### src/rtl/riscv_pkg.sv
// rtl/riscv_pkg.sv - shared RISC-V integer constants and types
package riscv_pkg;
    localparam int XLEN       = 32;
    localparam int REG_ADDR_W = 5;
    localparam int NUM_REGS   = 2 ** REG_ADDR_W;

    typedef logic [REG_ADDR_W-1:0] reg_addr_t;
    typedef logic [XLEN-1:0]       xlen_t;
endpackage

### src/rtl/reg_file_rd_port.sv
// rtl/reg_file_rd_port.sv - combinational register file read port
// Decodes one read index, forces x0 to zero and optionally forwards the in-flight write.
module reg_file_rd_port #(
    parameter int DATA_WIDTH = 32,
    parameter int ADDR_WIDTH = 5,
    parameter bit BYPASS     = 1'b0
) (
    input  logic [(2**ADDR_WIDTH)-1:0][DATA_WIDTH-1:0] i_regs,
    input  logic                                       i_wen,
    input  logic [ADDR_WIDTH-1:0]                      i_waddr,
    input  logic [DATA_WIDTH-1:0]                      i_wdata,
    input  logic [ADDR_WIDTH-1:0]                      i_raddr,
    output logic [DATA_WIDTH-1:0]                      o_rdata
);
    logic w_zero;
    logic w_hit;

    assign w_zero = (i_raddr == '0);
    assign w_hit  = BYPASS && i_wen && (i_waddr == i_raddr) && (i_waddr != '0);

    always_comb begin
        o_rdata = i_regs[i_raddr];
        if (w_zero) begin
            o_rdata = '0;
        end else if (w_hit) begin
            o_rdata = i_wdata;
        end
    end
endmodule

### src/rtl/reg_file.sv
// rtl/reg_file.sv - RISC-V integer register file, 2 read ports, 1 write port
// x0 holds no storage; entry 0 of the read vector is a constant zero.
module reg_file
    import riscv_pkg::*;
#(
    parameter int DATA_WIDTH = XLEN,
    parameter int ADDR_WIDTH = REG_ADDR_W,
    parameter bit BYPASS     = 1'b0
) (
    input  logic                  clk_i,
    input  logic                  rst_ni,
    input  logic                  wen_i,
    input  logic [ADDR_WIDTH-1:0] waddr_i,
    input  logic [DATA_WIDTH-1:0] wdata_i,
    input  logic [ADDR_WIDTH-1:0] raddr1_i,
    output logic [DATA_WIDTH-1:0] rdata1_o,
    input  logic [ADDR_WIDTH-1:0] raddr2_i,
    output logic [DATA_WIDTH-1:0] rdata2_o
);
    localparam int NUM = 2 ** ADDR_WIDTH;

    logic [NUM-1:1][DATA_WIDTH-1:0] r_regs;
    logic [NUM-1:0][DATA_WIDTH-1:0] w_regs;

    always_ff @(posedge clk_i or negedge rst_ni) begin
        if (!rst_ni) begin
            r_regs <= '0;
        end else if (wen_i) begin
            for (int i = 1; i < NUM; i++) begin
                if (waddr_i == ADDR_WIDTH'(i)) begin
                    r_regs[i] <= wdata_i;
                end
            end
        end
    end

    assign w_regs = {r_regs, {DATA_WIDTH{1'b0}}};

    reg_file_rd_port #(
        .DATA_WIDTH(DATA_WIDTH),
        .ADDR_WIDTH(ADDR_WIDTH),
        .BYPASS    (BYPASS)
    ) u_rd_port1 (
        .i_regs (w_regs),
        .i_wen  (wen_i),
        .i_waddr(waddr_i),
        .i_wdata(wdata_i),
        .i_raddr(raddr1_i),
        .o_rdata(rdata1_o)
    );

    reg_file_rd_port #(
        .DATA_WIDTH(DATA_WIDTH),
        .ADDR_WIDTH(ADDR_WIDTH),
        .BYPASS    (BYPASS)
    ) u_rd_port2 (
        .i_regs (w_regs),
        .i_wen  (wen_i),
        .i_waddr(waddr_i),
        .i_wdata(wdata_i),
        .i_raddr(raddr2_i),
        .o_rdata(rdata2_o)
    );
endmodule

### config.mk
export PLATFORM = ihp-sg13g2
export DESIGN_NAME = reg_file
export DESIGN_NICKNAME = d
export VERILOG_FILES = /design/src/rtl/riscv_pkg.sv /design/src/rtl/reg_file_rd_port.sv /design/src/rtl/reg_file.sv
export SDC_FILE = /design/constraint.sdc
export NUM_CORES = 2
export LEC_CHECK = 0
export ABC_AREA = 1
export BUFFER_PORTS_ARGS = -buffer_cell sg13g2_buf_2
export CORE_MARGIN = 20
export CORE_UTILIZATION = 40
export CTS_BUF_LIST = sg13g2_buf_8
export DETAILED_ROUTE_END_ITERATION = 7
export GPL_TIMING_DRIVEN = 0
export PLACE_DENSITY = 0.55
export SETUP_SLACK_MARGIN = 0.02
export SYNTH_ARGS = -nofsm -noshare
export SYNTH_HDL_FRONTEND = slang
export SYNTH_SLANG_ARGS = --single-unit
### constraint.sdc
create_clock -name clk_i -period 2.91 [get_ports clk_i]
set_input_delay 0.873 -clock clk_i [delete_from_list [all_inputs] [get_ports clk_i]]
set_output_delay 0.873 -clock clk_i [all_outputs]
set_load 0.02 [all_outputs]
==> flow_summary_export.csv <==
group,metric,value,unit
status,status,"finished, violations left",
status,violations,"DRC, fanout limit, setup timing",
run,drv_cap,0,
route,wire_per_inst,72.2,microns
worst_setup_path,r2r_start,"r_regs[13]",
floorplan,fp-row-count,139,
clocking,htreeDepth,5,
clocking,clockRootBuffer,"buf_8",
route,vias_per_cell,8.31,
clocking,clockBufferDepth,4,
global_route,grt_max_degree,17,
yosys,ys_seq_area_frac,0.431,
finish,fin_cells,9556,
power,vdd_drop_max,14.2,mV
timing,rsz0062_at_grt,"yes",
worst_setup_path,critPathCapture,"rdata1_o[21]",
global_route,grt_overflow,0,
global_route,grt_usage,0.260,
clocking,clock_latency,0.54,ns
worst_setup_path,cp-end-kind,"output pin",
placement,post-place-cells,9045,
route,detailroute.via_count,79500,
yosys,yosysWarnings,1,
timing,worstMarginPinSlew,0.728,ns
timing,maxSlewViolCount,0,
floorplan,core_area,279000,sq um
floorplan,die_w,571,microns
global_route,grt_pass1_vias,67400,
yosys,synth_area_per_cell,13.9,sq um
yosys,synth_top_area_cell,"dfrbpq_1",
finish,fin_nets,9575,
clocking,cts_tree,"done",
yosys,ys_types,27,
timing,layout_min_cycle_time,3.62,ns
floorplan,start_util,0.404,
global_route,grt_pass1_wl,840,mm
timing,setup-violations-final,64,
floorplan,die_y,571,microns
placement,gp_congestion,0.737,
finish,reg_top3,"r_regs x992",
timing,post-route-period-util,1.24,
yosys,synth_area_leaders,"dfrbpq_1 (43%), nand2_1 (16%), o21ai_1 (11%)",
finish,layout_common_cells,"nand2_1 (2349), o21ai_1 (1309), dfrbpq_1 (992)",
timing,drv_fanout,6,
worst_setup_path,critPathMaxFanout,8,
placement,place.port_buffers,100,
worst_setup_path,r2r_cells,2,
finish,largest_register_ffs,992,
floorplan,io_pins,114,
worst_hold_path,holdCritStartpoint,"r_regs[946]",
yosys,synth_top_area_frac,0.431,
clocking,numCtsBuffers,175,
finish,layout_commonest_cell,"nand2_1",
worst_setup_path,critPathArrivalTime,2.75,ns
route,drt_pre_antenna_iters,8,
yosys,syn-instance-count,8077,
placement,hpwl,548,mm
global_route,grt_use_metal4,0.145,
global_route,antenna_found_initial,16,
timing,max_slew_margin,0.710,
finish,postLayoutCoreUtil,0.514,
route,drc,11,
clocking,cts.sinks,992,
worst_setup_path,crit_type,"primary input to output pin",
worst_setup_path,critPathLaunchType,"primary input",
worst_setup_path,worstPathRequired,2.04,ns
yosys,synth_area,113000,sq um
power,p_leak,9680,nW
timing,fmax,276,MHz
floorplan,die_area,326000,sq um
floorplan,taps,0,
finish,largest_register,"r_regs",
global_route,busiest_layer,"Metal2",
yosys,ys_ff_latch,992,
route,ant_nets,0,
clocking,path_clk_slew,0.03,ns
finish,drive_gt1_frac,0.191,
global_route,metal3_usage,0.409,
route,wirelength,690,mm
timing,finClkSkew,0,ns
route,drt_iter0_drc,14300,
timing,hold_viol_final,0,
timing,setup_ws,-0.709,ns
worst_setup_path,crit_start,"raddr1_i[3]",
yosys,synth_nets,8127,
global_route,grt_util_metal2,0.441,
worst_setup_path,rrSetupSlack,2.34,ns
finish,area_growth,27.1,%
worst_setup_path,rr_endpoint,"r_regs[13]",
worst_hold_path,hold_class,"flip-flop to flip-flop",
power,pwr_density_cell,286,nW/um^2
-- how the worst min path moves through the flow --
| stage | slack (ns) | cells past startpoint | end |
|---|---|---|---|
| 6_report | 0.29 | 2 | r_regs[946] |
| 5_1_grt | 0.30 | 2 | r_regs[804] |
| 4_1_cts | 0.29 | 2 | r_regs[872] |
| 3_5_place_dp | 0.28 | 2 | r_regs[872] |
| 3_3_place_gp | 0.28 | 2 | r_regs[434] |
| 2_1_floorplan | 0.27 | 2 | r_regs[143] |
-- per-layer routing --
| metal | vias up | routed length, microns |
|---|---|---|
| Metal4 | 3535 | 144000 |
| Metal5 | - | 61800 |
| Metal3 | 9812 | 277000 |
| Metal1 | 30000 | - |
| Metal2 | 36100 | 207000 |
-- per-stage QoR --
stage                     setup slack [ns]  setup TNS [ns]  total power, mW  instance area, sq um  hold WS (ns)
after floorplan                      0.373               0             26.5                113000         0.267
after global placement              -11.55               -             30.7                114000         0.277
after detailed placement             -2.53         -139.18             30.4                120000         0.280
after CTS                           -0.554          -23.64             39.7                139000         0.290
after global routing                -0.595          -28.11             41.4                143000         0.300
final                               -0.709          -31.07             40.9                143000         0.286
-- final cells by class --
class | count | area (sq um)
clock buffers | 178 | 4200
multi-input cells | 5806 | 49400
plain buffers | 718 | 16000
clock inverters | 10 | 59.9
inverters | 550 | 3130
repair buffers | 1282 | 21700
fillers | 16000 | 135000
diodes | 20 | 109
flip-flops and latches | 992 | 48600
-- cell usage after synthesis --
cell type  count
buf_1        114
buf_16        16
nor3_2         5
buf_4        189
nor2b_1       35
nor2_1       230
a21oi_1      437
inv_1        539
mux2_1         6
nor2b_2        1
buf_8        346
o21ai_1     1309
dfrbpq_1     992
nand2_2       16
a22oi_1        7
nand2b_1     248
buf_2         64
nor3_1        51
nand2_1     2526
inv_2          5
a21oi_2       20
inv_8          3
nand3b_1       4
inv_4          3
and3_1         1
nand3_1      896
nor2_2        14
-- report_power, final --
group / switching (mW) / internal, mW / total, mW
Combinational: 5.55 / 3.42 / 8.96
Sequential: 1.66 / 21.7 / 23.4
Clock: 4.02 / 4.54 / 8.56
-- cells by family after synthesis --
family,synth area share
compound gates,0.144
flops,0.431
mux,0.000966
simple gates,0.281
buf+inv,0.143
-- worst max-delay path, stage by stage --
cell     delay [ns]
buf_2          0.09
buf_4          0.17
buf_8          0.13
buf_2          0.18
buf_4          0.20
nand3_1        0.36
nand3_1        0.28
nand2_2        0.18
buf_8          0.13
-- timing repair --
action	CTS	global route
pin swaps	267	226
gates resized for setup	1719	293
setup buffers	190	134
hold buffers	0	0
endpoints found under the setup margin	64	64
No activity file was read; power rests on OpenSTA's default activity.
